`config.mk`:
```
export PLATFORM = ihp-sg13g2
export DESIGN_NAME = cmp_bist
export DESIGN_NICKNAME = d
export VERILOG_FILES = /design/src/rtl/cmp_bist_pkg.sv /design/src/rtl/cmp_bist_pair_counter.sv /design/src/rtl/cmp_bist.sv
export SDC_FILE = /design/constraint.sdc
export NUM_CORES = 1
export LEC_CHECK = 0
export BUFFER_PORTS_ARGS = -buffer_cell sg13g2_buf_2
export CAP_MARGIN = 40
export CORE_MARGIN = 25
export CORE_UTILIZATION = 40
export DETAILED_ROUTE_END_ITERATION = 7
export GPL_ROUTABILITY_DRIVEN = 0
export GPL_TIMING_DRIVEN = 0
export HOLD_SLACK_MARGIN = 0.08
export PLACE_DENSITY_LB_ADDON = 0.15
export SLEW_MARGIN = 20
export SYNTH_ARGS = -nofsm -noshare
export SYNTH_HDL_FRONTEND = slang
export SYNTH_SLANG_ARGS = --single-unit
```
`constraint.sdc`:
```
create_clock -name clk_ -period 1.95 [get_ports clk_]
set_clock_uncertainty 0.05 [all_clocks]
set_input_delay 0.4875 -clock clk_ [delete_from_list [all_inputs] [get_ports clk_]]
set_output_delay 0.4875 -clock clk_ [all_outputs]
set_load 0.05 [all_outputs]
```
`src/rtl/cmp_bist_pkg.sv`:
```
// Shared definitions for the comparator BIST: sweep FSM encoding and default operand width.
package cmp_bist_pkg;

    localparam int unsigned SIZE_DEFAULT = 8;

    typedef enum logic [1:0] {
        ST_IDLE  = 2'd0,
        ST_DRIVE = 2'd1,
        ST_CHECK = 2'd2,
        ST_DONE  = 2'd3
    } state_t;

endpackage

```
`src/rtl/cmp_bist_pair_counter.sv`:
```
// Two-level operand-pair counter: b is the inner loop, a the outer, both bounded by limit.
module pair_counter
    import cmp_bist_pkg::*;
#(
    parameter int unsigned SIZE_ = SIZE_DEFAULT
) (
    input  logic             clk_,
    input  logic             rst_,
    input  logic             clr,
    input  logic             inc,
    input  logic [SIZE_-1:0] limit,
    output logic [SIZE_-1:0] a,
    output logic [SIZE_-1:0] b,
    output logic             last
);

    logic [SIZE_-1:0] lim_m1;

    assign lim_m1 = limit - SIZE_'(1);
    assign last   = (a == lim_m1) && (b == lim_m1);

    // Wrap b at limit-1 and carry into a; inc is never issued on the last pair.
    always_ff @(posedge clk_) begin
        if (rst_) begin
            a <= '0;
            b <= '0;
        end else if (clr) begin
            a <= '0;
            b <= '0;
        end else if (inc) begin
            if (b == lim_m1) begin
                b <= '0;
                a <= a + SIZE_'(1);
            end else begin
                b <= b + SIZE_'(1);
            end
        end
    end

endmodule

```
`src/rtl/cmp_bist.sv`:
```
// Self-test engine for the cmp magnitude comparator: sweeps all operand pairs below a
// limit, checks gt_ against an inline a>b, counts mismatches and keeps the first one.
module cmp_bist
    import cmp_bist_pkg::*;
#(
    parameter int unsigned SIZE_ = SIZE_DEFAULT
) (
    input  logic               clk_,
    input  logic               rst_,
    input  logic               start_,
    input  logic [SIZE_-1:0]   limit_,
    output logic [SIZE_-1:0]   a_,
    output logic [SIZE_-1:0]   b_,
    input  logic               gt_,
    output logic               busy_,
    output logic               done_,
    output logic               pass_,
    output logic [2*SIZE_-1:0] err_count_,
    output logic [SIZE_-1:0]   fail_a_,
    output logic [SIZE_-1:0]   fail_b_
);

    localparam int unsigned CW = 2 * SIZE_;

    state_t           state_q, state_nxt;
    logic [SIZE_-1:0] lim_q, lim_nxt;
    logic             busy_nxt, done_nxt, pass_nxt;
    logic [CW-1:0]    err_nxt;
    logic [SIZE_-1:0] fail_a_nxt, fail_b_nxt;
    logic             cnt_clr, cnt_inc, cnt_last;
    logic             mismatch_c;

    pair_counter #(.SIZE_(SIZE_)) u_pair_counter (
        .clk_  (clk_),
        .rst_  (rst_),
        .clr   (cnt_clr),
        .inc   (cnt_inc),
        .limit (lim_q),
        .a     (a_),
        .b     (b_),
        .last  (cnt_last)
    );

    assign mismatch_c = (gt_ != (a_ > b_));

    always_ff @(posedge clk_) begin
        if (rst_) begin
            state_q    <= ST_IDLE;
            lim_q      <= '0;
            busy_      <= 1'b0;
            done_      <= 1'b0;
            pass_      <= 1'b0;
            err_count_ <= '0;
            fail_a_    <= '0;
            fail_b_    <= '0;
        end else begin
            state_q    <= state_nxt;
            lim_q      <= lim_nxt;
            busy_      <= busy_nxt;
            done_      <= done_nxt;
            pass_      <= pass_nxt;
            err_count_ <= err_nxt;
            fail_a_    <= fail_a_nxt;
            fail_b_    <= fail_b_nxt;
        end
    end

    // Next state and next values of every registered output.
    always_comb begin
        state_nxt  = state_q;
        lim_nxt    = lim_q;
        busy_nxt   = busy_;
        done_nxt   = 1'b0;
        pass_nxt   = pass_;
        err_nxt    = err_count_;
        fail_a_nxt = fail_a_;
        fail_b_nxt = fail_b_;
        cnt_clr    = 1'b0;
        cnt_inc    = 1'b0;

        case (state_q)
            ST_IDLE: begin
                if (start_) begin
                    lim_nxt    = limit_;
                    err_nxt    = '0;
                    fail_a_nxt = '0;
                    fail_b_nxt = '0;
                    if (limit_ != '0) begin
                        state_nxt = ST_DRIVE;
                        busy_nxt  = 1'b1;
                        pass_nxt  = 1'b0;
                        cnt_clr   = 1'b1;
                    end else begin
                        state_nxt = ST_DONE;
                        done_nxt  = 1'b1;
                        pass_nxt  = 1'b1;
                    end
                end
            end
            ST_DRIVE: begin
                state_nxt = ST_CHECK;
            end
            ST_CHECK: begin
                if (mismatch_c) begin
                    err_nxt = err_count_ + CW'(1);
                    if (err_count_ == '0) begin
                        fail_a_nxt = a_;
                        fail_b_nxt = b_;
                    end
                end
                if (cnt_last) begin
                    state_nxt = ST_DONE;
                    busy_nxt  = 1'b0;
                    done_nxt  = 1'b1;
                    pass_nxt  = (err_nxt == '0);
                end else begin
                    state_nxt = ST_DRIVE;
                    cnt_inc   = 1'b1;
                end
            end
            ST_DONE: begin
                state_nxt = ST_IDLE;
            end
            default: begin
                state_nxt = ST_IDLE;
            end
        endcase
    end

endmodule

```
==> impl_metrics.env, run 1 <==
export IMPL_status="complete, but fails checks"
export IMPL_violations="fanout limit, setup timing"
export IMPL_fin_util=0.5395
export IMPL_drt_iter0_drc=136
export IMPL_r2r_setup_slack_ns=-0.009
export IMPL_io_pins=63
export IMPL_avgSynthCellArea_sq_um=15.56
export IMPL_fmax_ghz=0.5104
export IMPL_antenna_found_initial=0
export IMPL_start_util=0.4149
export IMPL_nWellTaps=0
export IMPL_row_count=35
export IMPL_hp_class="flip-flop to flip-flop"
export IMPL_path_clk_slew_ns=0.04
export IMPL_die_w_microns=186.8
export IMPL_r2r_start="lim_q[1]$_SDFFE_PP0P_"
export IMPL_fin_nets=704
export IMPL_final_common_cell="buf_2"
export IMPL_die_h_microns=186.8
export IMPL_grt_usage=0.06473
export IMPL_crit_path_end_kind="flip-flop"
export IMPL_grt_max_degree=17
export IMPL_drt_total_wl_mm=16.67
export IMPL_core_area_sq_um=18040
export IMPL_drv_fanout=1
export IMPL_final_layout_size_suffix_gt1_frac=0.2352
export IMPL_layout_common_cells="73 x buf_2, 68 x buf_1, 61 x tiehi"
export IMPL_critPathKind="flip-flop to flip-flop"
export IMPL_p_leak_nw=569.6
export IMPL_synth_cell_types=37
export IMPL_start_kind="flip-flop"
export IMPL_cts_buffers=17
export IMPL_area_delta_synth_final_pct=30.04
export IMPL_synth_cells=481
export IMPL_slew_viol_final=0
export IMPL_finalSetupViolCount=1
export IMPL_dr_pass1_iters=4
export IMPL_fin_crit_sh=1.005
export IMPL_synth_seq_cells=61
export IMPL_ys_flop_type="dfrbpq_1"
export IMPL_grt_pass1_wl_mm=24.99
export IMPL_hold_viol=0
export IMPL_portBuffers=61
export IMPL_diodes=0
export IMPL_whs_endpoint="busy_$_SDFFE_PP0P_"
export IMPL_finalWorstSetupSlack_ns=-0.009404
export IMPL_crit_required_ns=2.12
export IMPL_worstPathArrival_ns=2.13
export IMPL_post_drt_wl_per_cell_microns=24.05
export IMPL_period_minus_slack_ns=1.959
export IMPL_syn_cell_area_sq_um=7483
export IMPL_synth_warnings=1
export IMPL_grt_overflow=0
export IMPL_r2r_end="u_pair_counter.a[4]$_SDFFE_PP0P_"
export IMPL_grt_pass1_vias=3792
export IMPL_drc=0
export IMPL_ant_nets=0
export IMPL_rsz0062_at_grt="yes"
export IMPL_peakVddDrop_uv=2780
export IMPL_tightestPinTransition_ns=0.2520
export IMPL_die_area_sq_um=34880
export IMPL_path_max_fanout=6
export IMPL_place_area_sq_um=8595
export IMPL_cts_hold_buf=0
export IMPL_cts_sinks=61
export IMPL_min_path_cells=2
export IMPL_routed_via_density=5.472
export IMPL_holdCritStartpoint="busy_$_SDFFE_PP0P_"
export IMPL_root_buffer="buf_4"
export IMPL_max_slew_margin=0.8995
export IMPL_synth_seq_area_share=0.3994
export IMPL_vias=3792
export IMPL_p_per_area_nw_per_um2=319.3
export IMPL_clk_path_buf_depth=2
export IMPL_cap_violations=0
export IMPL_tritoncts="built"
export IMPL_place_hpwl_mm=12.35
export IMPL_stdcell_area_sq_um=9731
export IMPL_clk_latency_ns=0.34
export IMPL_reg2regPathDepth=13
export IMPL_htreeDepth=4
worst max-delay path by stage:
stage | slack [ns] | start | end
after CTS | -0.01 | lim_q[1]$_SDFFE_PP0P_ | pass_$_SDFFE_PP0P_
after floorplan | 0.05 | u_pair_counter.b[6]$_SDFFE_PP0P_ | fail_a_[0]$_SDFFE_PP0P_
after global placement | -0.15 | lim_q[0]$_SDFFE_PP0P_ | pass_$_SDFFE_PP0P_
after detailed placement | -0.31 | lim_q[1]$_SDFFE_PP0P_ | pass_$_SDFFE_PP0P_
after global routing | -0.08 | lim_q[1]$_SDFFE_PP0P_ | u_pair_counter.a[4]$_SDFFE_PP0P_
final | -0.009 | lim_q[1]$_SDFFE_PP0P_ | u_pair_counter.a[4]$_SDFFE_PP0P_
power breakdown:
part,switching (mW),total [mW],internal (mW)
Clock,0.377,1.00,0.622
Sequential,0.0184,1.75,1.73
Combinational,0.187,0.362,0.175
Total,0.582,3.11,2.52
Yosys cell counts, drive strengths merged, types with 12 or more instances:
master	count	area share
dfrbpq	61	0.40
nor2	47	0.046
buf	43	0.091
nand2	39	0.038
a21oi	30	0.038
nor2b	30	0.036
o21ai	23	0.028
mux2	22	0.054
and2	21	0.025
xnor2	21	0.041
inv	19	0.014
nand4	16	0.023
nand2b	13	0.016
xor2	13	0.025
nor4	12	0.019
worst max-delay path, stage by stage, from the launching register on:
cell and delay, ns:
dfrbpq_2 0.19, buf_8 0.08, or4_1 0.22, buf_8 0.09, buf_1 0.08, nor4_2 0.14
a221oi_1 0.09, buf_1 0.10, a221oi_1 0.22, and3_2 0.24, buf_1 0.08, nand3_1 0.08
xor2_1 0.12, nor2_1 0.05
per-stage QoR:
step | worst slack (ns) | setup TNS, ns | instances | total power [mW] | hold WS [ns]
5_1_grt | -0.08086 | -0.9300 | 693 | 3.226 | 0.2551
3_5_place_dp | -0.3104 | -6.761 | 619 | 2.063 | 0.2713
3_3_place_gp | -0.1514 | -0.8419 | 602 | 2.051 | 0.2493
6_report | -0.009404 | -0.009404 | 693 | 3.107 | 0.2738
4_1_cts | -0.01214 | -0.01214 | 660 | 3.092 | 0.2654
2_1_floorplan | 0.04752 | 0 | 541 | 1.991 | 0.2657
registers in the layout, indices dropped and copies added (netlist names):
name / flops
err_count_: 16
fail_a_: 8
fail_b_: 8
lim_q: 8
u_pair_counter.a: 8
u_pair_counter.b: 8
state_q: 2
busy_: 1
done_: 1
pass_: 1
area by class of cell:
cell class | count | area, sq um
plain buffers | 39 | 698.5
clock buffers | 17 | 391.9
clock inverters | 3 | 16.33
fillers | 1086 | 8305
inverters | 19 | 103.4
multi-input cells | 356 | 3799
flip-flops and latches | 61 | 3008
tie cells | 61 | 442.7
repair buffers | 137 | 1270
cells by family after synthesis:
logic type      count (synthesis)  share of synthesized area
flops                          61                     0.3994
compound gates                 68                    0.09115
buf+inv                        63                     0.1069
mux                            22                    0.05383
xor+xnor                       34                    0.06596
other cells                     1                  0.0009700
simple gates                  232                     0.2818
routing by layer:
layer	wire (microns)	share of wire	vias up	global-route usage
Metal3	7661	0.46	98	0.1093
Metal5	0	0	-	0
Metal4	553	0.033	0	0.0007813
Metal1	-	-	2036	-
Metal2	8456	0.51	1658	0.1536
what timing repair did:
action | in CTS | in global routing
pin swaps | 16 | 33
endpoints found under the setup margin | 39 | 42
setup buffers | 24 | 38
gates cloned | 0 | 0
gates resized for setup | 18 | 48
Power figures use the tool's default switching activity.
==> inputs of run 2 (changes only) <==
BUFFER_PORTS_ARGS = -buffer_cell sg13g2_buf_4   (was -buffer_cell sg13g2_buf_2)
CTS_BUF_LIST = sg13g2_buf_4 sg13g2_buf_8   (was default)
==> impl_metrics.env, run 2 (synthesized netlist as in run 1, its figures left out) <==
export IMPL_status="complete, but fails checks"
export IMPL_violations="fanout limit"
export IMPL_worstPathArrival_ns=2.07
export IMPL_crit_path_end_kind="flip-flop"
export IMPL_period_minus_slack_ns=1.908
export IMPL_drt_total_wl_mm=16.54
export IMPL_core_area_sq_um=18040
export IMPL_grt_use_metal3=0.1078
export IMPL_cts_buffers=17
export IMPL_diodes=0
export IMPL_place_hpwl_mm=12.49
export IMPL_clk_path_buf_depth=2
export IMPL_routed_via_density=5.591
export IMPL_p_leak_nw=574.1
export IMPL_largest_reg_flops=16
export IMPL_critPathKind="flip-flop to flip-flop"
export IMPL_path_clk_slew_ns=0.03
export IMPL_drc=0
export IMPL_final_layout_size_suffix_gt1_frac=0.2433
export IMPL_die_h_microns=186.8
export IMPL_grt_busiest_layer="Metal2"
export IMPL_drv_fanout=1
export IMPL_antenna_found_initial=0
export IMPL_hold_viol=0
export IMPL_nWellTaps=0
export IMPL_slew_viol_final=0
export IMPL_area_delta_synth_final_pct=32.13
export IMPL_fin_util=0.5482
export IMPL_tightestPinTransition_ns=0.2381
export IMPL_hp_class="flip-flop to flip-flop"
export IMPL_htreeDepth=4
export IMPL_io_pins=63
export IMPL_fill_cells=1036
export IMPL_die_area_sq_um=34880
export IMPL_ant_nets=0
export IMPL_start_util=0.4149
export IMPL_fin_nets=685
export IMPL_crit_required_ns=2.11
export IMPL_finalSetupViolCount=0
export IMPL_grt_use_metal2=0.1596
export IMPL_vias=3768
export IMPL_cap_violations=0
export IMPL_peakVddDrop_uv=8616
export IMPL_stdcell_count=674
export IMPL_cts_hold_buf=0
export IMPL_rsz0062_at_grt="yes"
export IMPL_grt_pass1_wl_mm=25.51
export IMPL_cts_sinks=61
export IMPL_grt_usage=0.06550
export IMPL_p_per_area_nw_per_um2=314.3
export IMPL_dp_cells=619
export IMPL_path_max_fanout=8
export IMPL_grt_pass1_vias=3863
export IMPL_largest_register="err_count_"
export IMPL_die_w_microns=186.8
export IMPL_portBuffers=61
export IMPL_row_count=35
export IMPL_dr_pass1_iters=4
export IMPL_drt_iter0_drc=162
export IMPL_grt_overflow=0
export IMPL_max_slew_margin=0.9050
export IMPL_tritoncts="built"
export IMPL_start_kind="flip-flop"
export IMPL_power_mw=3.108
export IMPL_fmax_ghz=0.5242
export IMPL_layout_common_cells="73 x buf_4, 61 x tiehi, 51 x dfrbpq_1"
export IMPL_grt_max_degree=17
export IMPL_clk_latency_ns=0.33
export IMPL_final_common_cell="buf_4"
export IMPL_root_buffer="buf_4"
export IMPL_post_drt_wl_per_cell_microns=24.54
export IMPL_fin_crit_sh=0.9783
export IMPL_use_metal4=0.0001302
-- run 2: changes by cell type in the layout (fill, tap and decap cells not counted), moves of 2 or more --
cell | previous run | this run
buf_16 | 4 | 2
buf_1 | 68 | 49
buf_2 | 73 | 12
nor2_2 | 5 | 3
buf_4 | 11 | 73
nor2_1 | 42 | 44
-- run 2: metal layers --
layer	up-vias	routed length [microns]
Metal1	1995	-
Metal2	1686	8537
Metal4	0	518
Metal3	87	7486
Metal5	-	0
-- run 2: power by group --
group / total [mW] / internal [mW] / switching, mW
logic: 0.369 / 0.183 / 0.186
clock network: 0.992 / 0.622 / 0.370
registers: 1.75 / 1.73 / 0.0196
-- run 2: per-stage QoR --
| stage | instance area, sq um | setup TNS [ns] | hold slack, ns | worst slack, ns |
|---|---|---|---|---|
| global route | 9887 | -0.6992 | 0.2661 | -0.09552 |
| CTS | 9542 | 0 | 0.2608 | 0.001341 |
| detailed placement | 8927 | -6.640 | 0.2766 | -0.3025 |
| finish | 9887 | 0 | 0.2751 | 0.04229 |
| floorplan | 7918 | 0 | 0.2657 | 0.04752 |
| global placement | 8803 | -0.7032 | 0.2549 | -0.1364 |
-- run 2: worst max-delay path, cell delays in order, from the launching register on --
cell and delay [ns]:
dfrbpq_2 0.21, buf_16 0.08, or4_1 0.22, buf_8 0.10, or2_2 0.15, a221oi_1 0.19
nand2_1 0.13, nand4_1 0.08, buf_4 0.11, and2_1 0.11, buf_8 0.09, nand4_1 0.10
xor2_1 0.12, nor2_1 0.06
-- run 2: area by class of cell --
type | instances | area [sq um] | share of cell area
Inverter | 19 | 103.4 | 0.01046
Tie cell | 61 | 442.7 | 0.04478
Sequential cell | 61 | 3006 | 0.3041
Clock inverter | 3 | 16.33 | 0.001652
Buffer | 39 | 658.6 | 0.06662
Timing Repair Buffer | 118 | 1452 | 0.1468
Clock buffer | 17 | 391.9 | 0.03964
Multi-Input combinational cell | 356 | 3816 | 0.3859
-- run 2: timing repair --
action,4_1_cts,5_1_grt
endpoints found under the setup margin,43,45
pin swaps,14,40
setup buffers,20,24
gates resized for setup,16,50
-- run 2: final timing paths --
| kind | start | end | slack (ns) | cells past startpoint |
|---|---|---|---|---|
| setup / recovery | lim_q[1]$_SDFFE_PP0P_ | u_pair_counter.b[4]$_SDFFE_PP0P_ | 0.04 | 13 |
| hold / removal | busy_$_SDFFE_PP0P_ | busy_$_SDFFE_PP0P_ | 0.28 | 2 |
| setup reg to reg | lim_q[1]$_SDFFE_PP0P_ | u_pair_counter.b[4]$_SDFFE_PP0P_ | 0.04 | 13 |
| hold reg to reg | busy_$_SDFFE_PP0P_ | busy_$_SDFFE_PP0P_ | 0.28 | 2 |
==> inputs of run 3 (changes only) <==
ABC_AREA = 1   (was default)
PLACE_DENSITY = 0.71   (was default)
PLACE_DENSITY_LB_ADDON = default   (was 0.15)
==> impl_metrics.env, run 3 <==
export IMPL_largest_register="err_count_"
export IMPL_synth_seq_cells=61
export IMPL_fin_crit_sh=1.209
export IMPL_final_common_cell="buf_1"
export IMPL_use_metal4=0.004187
export IMPL_cap_violations=0
export IMPL_drc=0
export IMPL_p_seq_frac=0.565
export IMPL_drt_total_wl_mm=15.43
export IMPL_tightestPinTransition_ns=0.2553
export IMPL_final_layout_size_suffix_gt1_frac=0.2921
export IMPL_yosys_top_cells_area="dfrbpq_1 47%, nand2_1 7.5%, a21oi_1 6.3%"
export IMPL_rsz0062_at_grt="yes"
export IMPL_largest_reg_flops=16
export IMPL_area_delta_synth_final_pct=48.74
export IMPL_peakVddDrop_uv=6301
export IMPL_r2r_start="u_pair_counter.a[5]$_SDFFE_PP0P_"
export IMPL_max_slew_margin=0.8982
export IMPL_grt_pass1_vias=3717
export IMPL_start_util=0.4183
export IMPL_synth_cells=448
export IMPL_r2r_end="pass_$_SDFFE_PP0P_"
export IMPL_die_area_sq_um=30850
export IMPL_cts_buffers=17
export IMPL_switching_share=0.1964
export IMPL_root_buffer="buf_4"
export IMPL_dr_pass1_iters=4
export IMPL_worstPathArrival_ns=2.51
export IMPL_whs_endpoint="lim_q[7]$_SDFFE_PP0P_"
export IMPL_cts_sinks=61
export IMPL_ys_flop_type="dfrbpq_1"
export IMPL_routed_via_density=5.171
export IMPL_p_leak_nw=417.1
export IMPL_row_count=32
export IMPL_comb_power_share=0.104
export IMPL_finalWorstSetupSlack_ns=-0.4082
export IMPL_finalSetupViolCount=17
export IMPL_holdCritStartpoint="lim_q[7]$_SDFFE_PP0P_"
export IMPL_die_h_microns=175.6
export IMPL_grt_pass1_wl_mm=23.93
export IMPL_start_kind="flip-flop"
export IMPL_slew_viol_final=0
export IMPL_hold_viol=0
export IMPL_grt_use_metal3=0.1053
export IMPL_grt_usage=0.06818
export IMPL_nWellTaps=0
export IMPL_hp_class="flip-flop to flip-flop"
export IMPL_synth_seq_area_share=0.4733
export IMPL_core_area_sq_um=15100
export IMPL_p_clk_frac=0.331
export IMPL_clk_latency_ns=0.33
export IMPL_reg2regPathDepth=23
export IMPL_die_w_microns=175.6
export IMPL_crit_required_ns=2.10
export IMPL_p_per_area_nw_per_um2=333.1
export IMPL_path_clk_slew_ns=0.03
export IMPL_pre_cts_slack_ns=-0.7524
export IMPL_diodes=0
export IMPL_status="complete, but fails checks"
export IMPL_drv_fanout=1
export IMPL_internal_power_mw=2.513
export IMPL_grt_use_metal2=0.1710
export IMPL_fin_util=0.6221
export IMPL_power_switching_uw=614.3
export IMPL_yosysMostFrequentCell="nand2_1"
export IMPL_crit_path_end_kind="flip-flop"
export IMPL_syn_cell_area_sq_um=6314
export IMPL_yosys_top_cells_count="65 x nand2_1, 61 x dfrbpq_1, 53 x nor2_1"
export IMPL_grt_overflow=0
export IMPL_power_mw=3.128
export IMPL_r2r_setup_slack_ns=-0.41
export IMPL_grt_max_degree=17
export IMPL_ant_nets=0
export IMPL_period_minus_slack_ns=2.358
export IMPL_synth_warnings=1
export IMPL_clk_path_buf_depth=2
export IMPL_yosysTopAreaCell="dfrbpq_1"
export IMPL_vias=3718
export IMPL_min_path_cells=2
export IMPL_path_max_fanout=4
export IMPL_post_drt_wl_per_cell_microns=21.46
export IMPL_drt_iter0_drc=256
export IMPL_antenna_found_initial=0
export IMPL_critPathKind="flip-flop to flip-flop"
export IMPL_io_pins=63
export IMPL_layout_common_cells="107 x buf_1, 64 x buf_4, 61 x tiehi"
export IMPL_grt_busiest_layer="Metal2"
export IMPL_place_area_sq_um=7809
export IMPL_synth_cell_types=24
export IMPL_portBuffers=62
export IMPL_stdcell_area_sq_um=9391
export IMPL_violations="fanout limit, setup timing"
export IMPL_fin_nets=719
export IMPL_synth_top_area_frac=0.4733
export IMPL_avgSynthCellArea_sq_um=14.09
export IMPL_htreeDepth=4
export IMPL_fmax_ghz=0.4241
export IMPL_place_hpwl_mm=10.82
export IMPL_cp_startpoint="u_pair_counter.a[5]$_SDFFE_PP0P_"
export IMPL_tritoncts="built"
-- run 3: cells by family (layout without fill, tap and decap cells) --
logic type / count (synthesis) / count (layout) / synth area share
AO/OA/AOI/OAI: 82 / 82 / 0.1192
XOR/XNOR: 28 / 28 / 0.06437
buffers and inverters: 65 / 276 / 0.06236
flip-flops: 61 / 61 / 0.4733
other: 1 / 61 / 0.001149
AND/OR/NAND/NOR: 211 / 211 / 0.2796
-- run 3: layout make-up --
type | count | area [sq um]
plain buffers | 14 | 101.6
fillers | 798 | 5704
inverters | 51 | 326.6
clock buffers | 17 | 391.9
tie cells | 61 | 442.7
multi-input cells | 321 | 3181
clock inverters | 14 | 76.20
repair buffers | 180 | 1851
flip-flops and latches | 61 | 3021
-- run 3: stage by stage --
stage               std cells  TNS, ns  hold WS (ns)
floorplan                 508   -1.657        0.2251
global route              719   -7.283        0.2896
CTS                       705   -2.661        0.2567
finish                    719   -2.789        0.2537
global placement          570   -5.114        0.2460
detailed placement        583   -7.922        0.2485
-- run 3: repair_timing --
action,CTS,global route
setup endpoints to repair,33,37
setup buffers,102,36
resized for setup,36,48
hold buffers,0,0
pin swaps,38,54
-- run 3: worst max-delay path: stages, from the launching register on --
cell and delay [ns]:
dfrbpq_2 0.21, inv_2 0.04, nand2_2 0.03, o21ai_1 0.07, inv_1 0.06, nand2_2 0.06, nor2_2 0.09, nand2b_1 0.10
buf_1 0.09, nand2_2 0.04, nand2_2 0.05, nand2_2 0.05, nand4_1 0.15, nor3_2 0.11, nand4_1 0.10, buf_2 0.11
nor3_2 0.10, buf_2 0.11, xnor2_1 0.09, nor2b_1 0.12, nand3_1 0.08, nor2b_1 0.07, nand3_1 0.13, a21oi_1 0.10
-- run 3: how the worst max path moves through the flow --
stage	endpoint	slack, ns	depth (start not counted)
final	pass_$_SDFFE_PP0P_	-0.41	23
after global routing	pass_$_SDFFE_PP0P_	-0.66	25
after CTS	pass_$_SDFFE_PP0P_	-0.40	20
after detailed placement	pass_$_SDFFE_PP0P_	-0.75	19
after global placement	pass_$_SDFFE_PP0P_	-0.64	19
after floorplan	pass_$_SDFFE_PP0P_	-0.39	20
-- run 3: power groups by stage --
stage	Combinational, mW	Sequential (mW)	Clock, mW
after CTS	0.308	1.77	1.06
after detailed placement	0.286	1.79	0
after global routing	0.360	1.77	1.12
after floorplan	0.145	1.83	0
after global placement	0.273	1.78	0
final	0.326	1.77	1.03
-- run 3: layer usage --
layer   vias to the layer above  wire, microns
Metal1                     1991              -
Metal2                     1624           8244
Metal3                      101           6577
Metal4                        2            606
Metal5                        -              5
